`src/rtl/scan_sequencer_pkg.sv`:
```
`default_nettype none
// ============================================================================
// scan_pkg : channel-count constants and FSM state encoding for scan_sequencer
// Rev 1.0
// ============================================================================
package scan_pkg;

  localparam int SEL_W = 3;
  localparam int NCHAN = 2 ** SEL_W;

  typedef enum logic [1:0] {
    IDLE   = 2'd0,
    ACTIVE = 2'd1,
    BLANK  = 2'd2
  } state_e;

endpackage
`default_nettype wire

```
`src/rtl/scan_sequencer_next_chan_finder.sv`:
```
`default_nettype none
// ============================================================================
// next_chan_finder : lowest set mask bit above cur, plus lowest set bit overall
// Rev 1.0
// ============================================================================
module next_chan_finder
  import scan_pkg::*;
(
  input  logic [NCHAN-1:0] mask,
  input  logic [SEL_W-1:0] cur,
  output logic [SEL_W-1:0] nxt,
  output logic             wrap,
  output logic [SEL_W-1:0] first
);

  // Scanning downward lets the last hit win, which is the lowest qualifying bit.
  always_comb begin
    nxt   = '0;
    wrap  = 1'b1;
    first = '0;
    for (int i = NCHAN - 1; i >= 0; i--) begin
      if (mask[i]) begin
        first = SEL_W'(i);
        if (i > int'(cur)) begin
          nxt  = SEL_W'(i);
          wrap = 1'b0;
        end
      end
    end
  end

endmodule
`default_nettype wire

```
`src/rtl/scan_sequencer.sv`:
```
`default_nettype none
// ============================================================================
// scan_sequencer : steps sel/en through enabled channels with dwell + blanking
// Rev 1.0
// ============================================================================
module scan_sequencer
  import scan_pkg::*;
#(
  parameter int DWELL_W = 16
) (
  input  logic               clk,
  input  logic               rst_n,
  input  logic               start,
  input  logic               stop,
  input  logic               continuous,
  input  logic [NCHAN-1:0]   chan_mask,
  input  logic [DWELL_W-1:0] dwell,
  output logic [SEL_W-1:0]   sel,
  output logic               en,
  output logic               busy,
  output logic               chan_strobe,
  output logic               sweep_done
);

  state_e             state_q, state_d;
  logic [DWELL_W-1:0] cnt_q, cnt_d;
  logic [DWELL_W-1:0] dwell_q, dwell_d;
  logic [NCHAN-1:0]   mask_q, mask_d;
  logic [SEL_W-1:0]   sel_q, sel_d;
  logic [SEL_W-1:0]   nxt_q, nxt_d;
  logic               wrap_q, wrap_d;
  logic               en_q, en_d;
  logic               busy_q, busy_d;
  logic               strobe_q, strobe_d;
  logic               done_q, done_d;

  logic [DWELL_W-1:0] dwell_eff;
  logic [NCHAN-1:0]   find_mask;
  logic [SEL_W-1:0]   find_nxt;
  logic [SEL_W-1:0]   find_first;
  logic               find_wrap;

  assign dwell_eff = (dwell == '0) ? DWELL_W'(1) : dwell;

  // While ACTIVE the finder looks ahead in the latched mask; otherwise it
  // finds the first channel of the live mask for a start or restart.
  assign find_mask = (state_q == ACTIVE) ? mask_q : chan_mask;

  next_chan_finder u_finder (
    .mask  (find_mask),
    .cur   (sel_q),
    .nxt   (find_nxt),
    .wrap  (find_wrap),
    .first (find_first)
  );

  always_comb begin
    state_d  = state_q;
    cnt_d    = cnt_q;
    dwell_d  = dwell_q;
    mask_d   = mask_q;
    sel_d    = sel_q;
    nxt_d    = nxt_q;
    wrap_d   = wrap_q;
    en_d     = 1'b0;
    strobe_d = 1'b0;
    done_d   = 1'b0;

    case (state_q)
      IDLE: begin
        if (start && !stop && (chan_mask != '0)) begin
          state_d  = ACTIVE;
          mask_d   = chan_mask;
          dwell_d  = dwell_eff;
          cnt_d    = dwell_eff;
          sel_d    = find_first;
          en_d     = 1'b1;
          strobe_d = 1'b1;
        end
      end

      ACTIVE: begin
        nxt_d  = find_nxt;
        wrap_d = find_wrap;
        if (stop) begin
          state_d = IDLE;
        end else if (cnt_q <= DWELL_W'(1)) begin
          state_d = BLANK;
          done_d  = find_wrap;
        end else begin
          cnt_d = cnt_q - DWELL_W'(1);
          en_d  = 1'b1;
        end
      end

      BLANK: begin
        if (stop) begin
          state_d = IDLE;
        end else if (!wrap_q) begin
          state_d  = ACTIVE;
          sel_d    = nxt_q;
          cnt_d    = dwell_q;
          en_d     = 1'b1;
          strobe_d = 1'b1;
        end else if (continuous && (chan_mask != '0)) begin
          state_d  = ACTIVE;
          mask_d   = chan_mask;
          dwell_d  = dwell_eff;
          cnt_d    = dwell_eff;
          sel_d    = find_first;
          en_d     = 1'b1;
          strobe_d = 1'b1;
        end else begin
          state_d = IDLE;
        end
      end

      default: state_d = IDLE;
    endcase

    busy_d = (state_d != IDLE);
  end

  always_ff @(posedge clk or negedge rst_n) begin
    if (!rst_n) begin
      state_q  <= IDLE;
      cnt_q    <= '0;
      dwell_q  <= '0;
      mask_q   <= '0;
      sel_q    <= '0;
      nxt_q    <= '0;
      wrap_q   <= 1'b0;
      en_q     <= 1'b0;
      busy_q   <= 1'b0;
      strobe_q <= 1'b0;
      done_q   <= 1'b0;
    end else begin
      state_q  <= state_d;
      cnt_q    <= cnt_d;
      dwell_q  <= dwell_d;
      mask_q   <= mask_d;
      sel_q    <= sel_d;
      nxt_q    <= nxt_d;
      wrap_q   <= wrap_d;
      en_q     <= en_d;
      busy_q   <= busy_d;
      strobe_q <= strobe_d;
      done_q   <= done_d;
    end
  end

  assign sel         = sel_q;
  assign en          = en_q;
  assign busy        = busy_q;
  assign chan_strobe = strobe_q;
  assign sweep_done  = done_q;

endmodule
`default_nettype wire

```
`config.mk`:
```
export PLATFORM = asap7
export DESIGN_NAME = scan_sequencer
export DESIGN_NICKNAME = d
export VERILOG_FILES = /design/src/rtl/scan_sequencer_pkg.sv /design/src/rtl/scan_sequencer_next_chan_finder.sv /design/src/rtl/scan_sequencer.sv
export SDC_FILE = /design/constraint.sdc
export NUM_CORES = 1
export LEC_CHECK = 0
export BUFFER_PORTS_ARGS = -buffer_cell BUFx4_ASAP7_75t_R
export CAP_MARGIN = 15
export CORE_MARGIN = 0.5
export CORE_UTILIZATION = 50
export CORNER = WC
export CTS_BUF_LIST = BUFx8_ASAP7_75t_R BUFx16f_ASAP7_75t_R
export DETAILED_ROUTE_END_ITERATION = 16
export PLACE_DENSITY = 0.71
export SLEW_MARGIN = 20
export SYNTH_ARGS = -nofsm -noshare
export SYNTH_HDL_FRONTEND = slang
export SYNTH_HIERARCHICAL = 1
export SYNTH_MINIMUM_KEEP_SIZE = 0
export SYNTH_SLANG_ARGS = --single-unit
```
`constraint.sdc`:
```
# times in ps, capacitances in fF
create_clock -name clk -period 740 [get_ports clk]
set_clock_uncertainty 15 [all_clocks]
set_input_delay 37 -clock clk [delete_from_list [all_inputs] [get_ports clk]]
set_output_delay 37 -clock clk [all_outputs]
set_load 0.5 [all_outputs]
```
==> results of run 1 <==
-- tightest hold or removal path, stage by stage --
cell,delay (ps)
BUFx4,29
INVx1,15
AND3x1,29
-- logic make-up after synthesis --
kind of cell              synth area share, %
AOI/OAI and AO/OA                       29.11
other                                 0.08439
DFF                                     38.03
buffers and inverters                   7.707
and+or+nand+nor                         24.75
xor gates and xnor gates               0.3094
-- routing by layer --
layer	GRT usage, %	vias to the layer above	wire length, um
M3	19.02	246	481
M2	29.82	2157	433
M6	0	0	0
M5	1.783	0	18
M4	2.376	28	119
M7	0	-	0
M1	-	1493	-
-- layout make-up --
class / instances / area [um2] / area share, %
inverters: 47 / 2.129 / 3.477
clock buffers: 5 / 0.8748 / 1.429
well taps: 74 / 2.158 / 3.525
flip-flops and latches: 52 / 19.71 / 32.20
repair buffers: 64 / 5.759 / 9.407
multi-input cells: 259 / 28.08 / 45.87
clock inverters: 3 / 0.2333 / 0.3810
tie cells: 52 / 2.274 / 3.715
-- per-stage QoR --
step,cells,power (uW)
after CTS,554,193.9
final,556,194.0
after detailed placement,524,151.1
after global placement,524,150.6
after global routing,556,200.8
after floorplan,429,138.8
-- sequential cells by signal, summed over array words and instances (netlist names) --
signal,flops
wrap_q,1
sel,3
chan_strobe,1
nxt_q,3
cnt_q,16
dwell_q,16
mask_q,8
state_q,2
busy,1
sweep_done,1
-- worst paths after layout --
path                                            from                endpoint  slack (ps)  depth (start not counted)
worst max-delay path            state_q[0]$_DFF_PN0_      sel[1]$_DFFE_PN0P_         150                         11
worst min-delay path                            stop    state_q[1]$_DFF_PN0_           2                          3
worst max register to register  state_q[0]$_DFF_PN0_      sel[1]$_DFFE_PN0P_         150                         11
worst min register to register    sel[2]$_DFFE_PN0P_      sel[2]$_DFFE_PN0P_          68                          1
max in group asynchronous                      rst_n      sel[1]$_DFFE_PN0P_         653                          2
min in group asynchronous                      rst_n  dwell_q[6]$_DFFE_PN0P_           7                          2
-- power groups by stage --
stage | registers [uW] | logic [uW] | clock network (uW)
4_1_cts | 85.1 | 66.4 | 42.4
2_1_floorplan | 84.1 | 54.7 | 0
3_3_place_gp | 86.4 | 64.1 | 0
6_report | 85.1 | 66.7 | 42.2
3_5_place_dp | 86.5 | 64.6 | 0
5_1_grt | 86.2 | 70.2 | 44.4
-- cells in the final DEF (no fill, tap or decap), types with 7 or more instances in the layout --
cell type    netlist  routed
AND3x1            22      22
NOR2x1            21      21
OA21x2            34      34
AO21x1            31      31
AOI21x1            7       7
INVx1             46      47
OR4x1              9       9
BUFx4              0      35
OA211x2           13      13
BUFx2             10      28
NAND2x1           42      42
TIEHIx1            1      52
DFFASRHQNx1       52      52
AND2x2             9       9
==> run_results.csv, run 1 <==
group,metric,value,unit
synth,synth_warnings,33,
worst_setup_path,end_kind,"flip-flop",
route,drtIter0Drc,82,
route,drtAntennaViolNets,0,
sta,worst_pin_slew,234.0,ps
synth,syn-cell-area,51.83,um2
worst_setup_path,worstSetupStartpointType,"flip-flop",
sta,setup_tns,0,ps
floorplan,die_area,125.0,um2
cts,cts_buffer_depth,2,
cells_and_area,design_area,61.22,um2
power,switching_power,66.41,uW
cts,cts_hold_buf,22,
worst_setup_path,required,767,ps
sta,timing.fmax,1.696,GHz
sta,slew_headroom,26.88,%
power,p_sw_share,34.23,%
worst_setup_path,worst-setup-path-type,"flip-flop to flip-flop",
cells_and_area,postLayoutCoreUtil,60.69,%
worst_setup_path,cpLargestDelayFamily,"simple AND/OR/NAND/NOR gates",
worst_hold_path,min_path_type,"input pin to flip-flop",
sta,hold_viol_final,0,
global_route,grt_pass1_wl,1709,um
cells_and_area,syn_to_final_growth,18.12,%
floorplan,coreArea,100.9,um2
synth,synthTopCellsByCount,"DFFASRHQNx1 (52), INVx1 (46), NAND2x1 (42), OA21x2 (34), AO21x1 (31)",
worst_setup_path,crit_fanout,19,
cts,cts-root-buf,"BUFx8",
floorplan,ios,36,
power,p_seq_share,43.9,%
global_route,grt_max_degree,53,
cts,post_cts_resized,0,
synth,synthArstFlopShare,100.0,%
route,viasPerCell,7.058,
synth,avgSynthCellArea,0.1371,um2
cts,clkTransAtPathRegs,29,ps
route,wl_per_cell,1.892,um
power,p_int,127.0,uW
cells_and_area,insertedDiodeCount,0,
route,totalWireLength,1052,um
cts,cts_made_buffers,5,
floorplan,core.rowCount,37,
worst_setup_path,slowest_stage,"NAND2x1",
cts,cts_setup_buffers,0,
synth,syn_inst,378,
sta,finalSetupViolations,0,
sta,setup_ws,150.3,ps
place,place_congestion,0.5560,
cts,clk-insertion-delay-late,72,ps
worst_setup_path,cp_cell_sequence,"INVx1 > NAND2x1 > NOR2x1 > AO21x1 > INVx1 > OA211x2 > OR3x1 > AND3x1 > NAND2x1 > OA211x2 > AOI21x1",
place,dpl.hpwl,773.7,um
global_route,track_usage,10.73,%
synth,ys_seq_elements,52,
status,outcome,"complete, no violations",
flow_run,drv_cap,0,
cts,cts_max_level,2,
route,num_vias,3924,
cells_and_area,nets,510,
power,ir_drop,1070,uV
synth,synth_area_leaders,"DFFASRHQNx1 (38%), NAND2x1 (7.1%), OA21x2 (6.7%)",
sta,fin_crit_sh,79.70,%
worst_setup_path,critPathArrivalTime,616,ps
place,port-buffer-count,35,
cts,cts_tree,"done",
synth,ys.flop_type,"DFFASRHQNx1",
place,dpl_cell_area,58.36,um2
sta,fin_worst_hold_slack,1.719,ps
cts,cts_sinks,52,
route,firstDrtPassIters,3,
global_route,gr-total-overflow,0,
floorplan,die_h,11.18,um
power,leakage,0.5605,uW
synth,synth_top_area_share,38.03,%
synth,yosysSeqAreaShare,38.03,%
sta,grt_setup_unrepaired,"false",
place,place_ws,157.7,ps
synth,synth.most_common_cell,"DFFASRHQNx1",
cells_and_area,drive_above_1_share,33.20,%
floorplan,start_util,51.38,%
power,power_density,3169,nW/um2
power,comb_power_share,34.4,%
sta,finalMaxSlewViolations,0,
worst_setup_path,crit_path_max_incr_delay,110,ps
route,drc,0,
global_route,grt_pass1_vias,3496,
sta,fin_crit,589.8,ps
cells_and_area,fillers,534,
floorplan,die_x,11.18,um
worst_setup_path,crit_buf_inv,2,
power,pwr-share-clk,21.7,%
synth,synth_top_cell_by_area,"DFFASRHQNx1",
synth,synth_cell_type_count,42,
Note: power is estimated with default switching activity, not from simulation.
==> run 2, diff against run 1 <==
PLACE_DENSITY = 0.73   (was 0.71)
clock period = 511 ps   (was 740 ps; I/O delays follow)
==> run 2 against run 1 <==
Effect of this change:
- the flow now finishes with violations (negative hold slack)
- routed wire length is 1.3% lower
- fmax up 16%
- worst setup slack got worse by 150 ps
- first-iteration DRC count rose by 1.2%
- flip-flop and latch count stayed put
- total power increased by 47%
- worst hold slack lost 2.3 ps
- sequential share of layout area is 0.96 points lower
- global-route usage down 0.30 points
- clock power rose by 45%
- critical endpoint is now cnt_q[6]$_DFFE_PN0P_
- largest power group unchanged
==> run_results.csv, run 2 (synthesis results as in run 1) <==
group,metric,value,unit
floorplan,coreArea,100.9,um2
cells_and_area,syn_to_final_growth,21.74,%
place,dpl.hpwl,776.1,um
cells_and_area,insertedDiodeCount,0,
global_route,grt_max_degree,53,
sta,fin_worst_hold_slack,-0.5548,ps
place,place_congestion,0.5655,
floorplan,die_x,11.18,um
worst_setup_path,cp_cell_sequence,"BUFx3 > OR2x2 > OA211x2 > AND2x4 > NAND2x1 > AO221x2",
status,violations,"negative hold slack",
power,power_density,4520,nW/um2
route,drtIter0Drc,83,
cts,clkTransAtPathRegs,27,ps
worst_setup_path,required,538,ps
sta,worst_pin_slew,183.1,ps
cts,cts_max_level,2,
cells_and_area,multi_input_area,28.33,um2
route,totalWireLength,1038,um
cells_and_area,top_regs,"cnt_q: 16 flops, dwell_q: 16 flops, mask_q: 8 flops",
worst_setup_path,critPathArrivalTime,536,ps
cells_and_area,regArea,19.71,um2
route,drtAntennaViolNets,0,
cells_and_area,drive_above_1_share,36.78,%
global_route,grt_pass1_wl,1675,um
cells_and_area,design_area,63.10,um2
place,dpl_cell_area,59.89,um2
cts,cts_made_buffers,5,
power,ir_drop,1666,uV
place,dp.cells,542,
worst_setup_path,worst-setup-path-type,"flip-flop to flip-flop",
global_route,grt_pass1_vias,3558,
cts,cts_tree,"done",
sta,slew_headroom,42.79,%
sta,finalMaxSlewViolations,0,
worst_hold_path,min_path_type,"input pin to async pin",
floorplan,core.rowCount,37,
route,viasPerCell,6.969,
worst_setup_path,reg2regPathDepth,6,
sta,grt_setup_unrepaired,"true",
route,firstDrtPassIters,4,
sta,fin_crit,509.1,ps
cells_and_area,nets,531,
power,leakage,0.5932,uW
sta,fin_crit_sh,99.62,%
worst_setup_path,crit_fanout,23,
worst_setup_path,worstSetupStartpointType,"flip-flop",
cts,cts_buffer_depth,2,
floorplan,die_area,125.0,um2
worst_setup_path,rr_startpoint,"state_q[1]$_DFF_PN0_",
power,total_power,285.2,uW
worst_setup_path,slowest_stage,"DFFASRHQNx1",
floorplan,ios,36,
sta,timing.fmax,1.964,GHz
global_route,gr-total-overflow,0,
place,port-buffer-count,35,
cells_and_area,final_cell_mix,"DFFASRHQNx1 (52), TIEHIx1 (52), INVx1 (47), BUFx2 (43), NAND2x1 (41)",
cells_and_area,postLayoutCoreUtil,62.55,%
sta,setup_ws,1.927,ps
worst_setup_path,r2r_setup_slack,2,ps
floorplan,start_util,51.38,%
sta,finalSetupViolations,0,
cells_and_area,layout.cells.non_filler,577,
cts,cts_sinks,52,
sta,hold_viol_final,5,
cells_and_area,fillers,531,
place,place_ws,9.881,ps
status,outcome,"complete, but fails checks",
route,num_vias,4021,
route,drc,0,
flow_run,drv_cap,0,
cts,clk-insertion-delay-late,70,ps
worst_setup_path,rr_endpoint,"cnt_q[6]$_DFFE_PN0P_",
worst_setup_path,end_kind,"flip-flop",
global_route,track_usage,10.42,%
cts,cts-root-buf,"BUFx8",
floorplan,die_h,11.18,um
worst_setup_path,crit_path_max_incr_delay,122,ps
route,wl_per_cell,1.799,um
run 2: how the worst max path moves through the flow:
stage                                     from                   end  slack (ps)  cells after the start
after floorplan           state_q[0]$_DFF_PN0_    sel[1]$_DFFE_PN0P_         -69                     14
after global placement    state_q[1]$_DFF_PN0_    sel[1]$_DFFE_PN0P_          14                     10
after detailed placement  state_q[1]$_DFF_PN0_    sel[1]$_DFFE_PN0P_          10                     10
after CTS                 state_q[1]$_DFF_PN0_    sel[1]$_DFFE_PN0P_           9                     10
after global routing      state_q[1]$_DFF_PN0_    sel[1]$_DFFE_PN0P_         -16                     10
final                     state_q[1]$_DFF_PN0_  cnt_q[6]$_DFFE_PN0P_           2                      6
run 2: critical path: cells and delay by family (launching register included):
family | cells | cell delay, ps
AOI/OAI and AO/OA | 2 | 121
buffers and inverters | 1 | 77
DFF | 1 | 122
and+or+nand+nor | 3 | 141
run 2: routing by layer:
metal	track usage, %	up-vias	routed length (um)
M1	-	1535	-
M2	27.44	2204	404
M3	19.77	253	495
M4	2.018	29	115
M5	1.985	0	22
M6	0	0	0
M7	0	-	0
run 2: repair_timing:
item	CTS	global route
setup endpoints to repair	0	4
hold buffers	25	0
hold endpoints to repair	77	0
resized for setup	0	2
setup buffers	0	1
run 2: cell type report:
| cell class | instances | area share, % |
|---|---|---|
| Sequential cell | 52 | 31.24 |
| Clock inverter | 2 | 0.1386 |
| Multi-Input combinational cell | 260 | 44.89 |
| Inverter | 47 | 3.396 |
| Tie cell | 52 | 3.604 |
| Clock buffer | 6 | 1.664 |
| Tap cell | 74 | 3.420 |
| Timing Repair Buffer | 84 | 11.65 |
run 2: report_power, final:
| part | total, uW | switching [uW] | internal (uW) |
|---|---|---|---|
| Sequential | 122 | 17.3 | 105 |
| Clock | 61.2 | 29.3 | 31.8 |
| Combinational | 102 | 47.3 | 53.8 |
run 2: metrics by stage:
step / TNS, ps / hold slack [ps]
6_report: 0 / -0.5548
5_1_grt: -168.9 / 3.519
4_1_cts: 0 / 0.7444
3_5_place_dp: 0 / 58.66
3_3_place_gp: 0 / 58.37
2_1_floorplan: -308.7 / -17.70
==> run 3, diff against run 2 <==
REMOVE_ABC_BUFFERS = 1   (was unset)
==> run 3 against run 2 <==
Effect of this change:
- the flow still finishes with violations (negative hold slack)
- non-clock buffer count increased by 7
- first-iteration DRC count grew 33%
- worst hold slack got worse by 3.6 ps
- register-to-register slack better by 4 ps
- via count is 1.2% higher
- total power up 0.98%
- global-route usage grew 0.49 points
- highest routed layer unchanged
- count of clock-buffer cells in the layout is the same
- die area unchanged
- core utilization is 0.45 points higher
==> run_results.csv, run 3 (synthesis results as in run 1) <==
group,metric,value,unit
status,outcome,"complete, but fails checks",
status,violations,"negative hold slack",
sta,slew_headroom,41.79,%
route,drtAntennaViolNets,0,
power,power_density,4531,nW/um2
cells_and_area,regArea,19.71,um2
floorplan,core.rowCount,37,
place,port-buffer-count,35,
floorplan,coreArea,100.9,um2
sta,grt_setup_unrepaired,"true",
floorplan,die_area,125.0,um2
cts,cts_sinks,52,
worst_setup_path,end_kind,"flip-flop",
sta,finalSetupViolations,0,
place,dpl_cell_area,59.84,um2
sta,fin_crit,505.0,ps
floorplan,ios,36,
flow_run,drv_cap,0,
cts,clk-insertion-delay-late,71,ps
place,dpl.hpwl,784.4,um
power,ir_drop,1870,uV
floorplan,die_h,11.18,um
cells_and_area,nets,537,
route,m3_length,513,um
route,totalWireLength,1069,um
worst_hold_path,min_path_type,"input pin to async pin",
power,leakage,0.5997,uW
route,viasPerCell,6.979,
cells_and_area,layout.cells.non_filler,583,
cts,cts_buffer_depth,2,
floorplan,start_util,51.38,%
worst_setup_path,r2r_setup_slack,6,ps
floorplan,die_x,11.18,um
cts,cts_max_level,2,
cells_and_area,final_cell_mix,"DFFASRHQNx1 (52), TIEHIx1 (52), BUFx2 (49), INVx1 (46), NAND2x1 (42)",
place,dp.cells,543,
worst_setup_path,required,539,ps
worst_setup_path,worstSetupStartpointType,"flip-flop",
cells_and_area,syn_to_final_growth,22.62,%
place,place_congestion,0.5738,
worst_setup_path,critPathArrivalTime,533,ps
cts,clkTransAtPathRegs,29,ps
global_route,track_usage,10.91,%
cells_and_area,top_regs,"cnt_q: 16 flops, dwell_q: 16 flops, mask_q: 8 flops",
global_route,grt_pass1_vias,3601,
cells_and_area,multi_input_area,28.15,um2
sta,fin_crit_sh,98.82,%
route,firstDrtPassIters,4,
cts,cts_tree,"done",
route,drc,0,
route,wl_m4,113,um
route,drtIter0Drc,110,
sta,finalMaxSlewViolations,0,
cts,cts_made_buffers,5,
global_route,gr-total-overflow,0,
global_route,grt_pass1_wl,1739,um
global_route,grt_max_degree,53,
sta,timing.fmax,1.980,GHz
cells_and_area,fillers,546,
route,num_vias,4069,
sta,fin_worst_hold_slack,-4.191,ps
cts,cts-root-buf,"BUFx8",
cells_and_area,design_area,63.55,um2
worst_setup_path,crit_fanout,7,
route,wl_per_cell,1.834,um
route,m2_length,413,um
sta,hold_viol_final,14,
cells_and_area,drive_above_1_share,37.33,%
cells_and_area,insertedDiodeCount,0,
sta,worst_pin_slew,186.3,ps
worst_setup_path,worst-setup-path-type,"flip-flop to flip-flop",
[run 3: cell types whose count changed in the layout (fill, tap and decap cells not counted)]
cell,delta
BUFx2,+6
NAND2x2,-2
AO21x2,-1
BUFx4f,+1
AO22x1,+1
BUFx6f,+1
INVx1,-1
INVx2,+1
AO21x1,+1
NAND2x1,+1
AO22x2,-1
BUFx3,-1
NOR2x1,-1
NOR2x2,+1
[run 3: cell type report]
cell class              count  area share, %
flip-flops and latches     52          31.02
inverters                  47          3.349
well taps                  74          3.395
clock buffers               6          1.652
clock inverters             2         0.1835
multi-input cells         259          44.30
tie cells                  52          3.579
repair buffers             91          12.53
[run 3: per-stage QoR]
stage / util [%] / hold WS, ps / TNS [ps] / worst slack [ps] / power [uW]
floorplan: - / -17.70 / -7707 / -283.3 / 197.9
global placement: 59.31 / 59.25 / 0 / 11.91 / 221.0
detailed placement: 59.31 / 60.69 / 0 / 6.487 / 222.0
CTS: 62.28 / 1.213 / 0 / 1.342 / 286.8
global route: 63.00 / 0.8097 / -28.21 / -9.069 / 298.6
finish: 63.00 / -4.191 / 0 / 6.041 / 288.0
[run 3: per-layer routing]
metal | GRT usage (%) | share of wire, %
M3 | 21.26 | 48
M4 | 2.441 | 11
M6 | 0 | 0
M5 | 2.489 | 2.6
M7 | 0 | 0
M2 | 27.42 | 39
[run 3: repair_timing]
action                     4_1_cts  5_1_grt
resized for setup                0        6
hold buffers                    25        0
hold endpoints to repair        78        0
setup endpoints to repair        0        3
setup buffers                    0        6
[run 3: worst paths after layout]
kind / depth (start not counted) / start / end
worst max-delay path: 12 / state_q[0]$_DFF_PN0_ / wrap_q$_DFFE_PN0P_
worst max register to register: 12 / state_q[0]$_DFF_PN0_ / wrap_q$_DFFE_PN0P_
min in group clk: 4 / dwell[0] / dwell_q[0]$_DFFE_PN0P_
worst min-delay path: 2 / rst_n / dwell_q[3]$_DFFE_PN0P_
worst min register to register: 1 / sel[0]$_DFFE_PN0P_ / sel[0]$_DFFE_PN0P_
max in group asynchronous: 2 / rst_n / cnt_q[12]$_DFFE_PN0P_
[run 3: critical path: stages (launching register included)]
cell	delay, ps
DFFASRHQNx1	88
INVx1	23
NAND2x1	33
BUFx6f	41
BUFx4f	29
NOR2x1	12
AO21x1	47
INVx1	18
AO21x1	28
OA21x2	37
OA211x2	41
AND3x1	39
AO21x1	25
[run 3: power breakdown]
group          switching [uW]  total (uW)  internal (uW)
clock network            30.3        62.4           32.1
registers                16.4         122            105
logic                    48.5         104           55.1
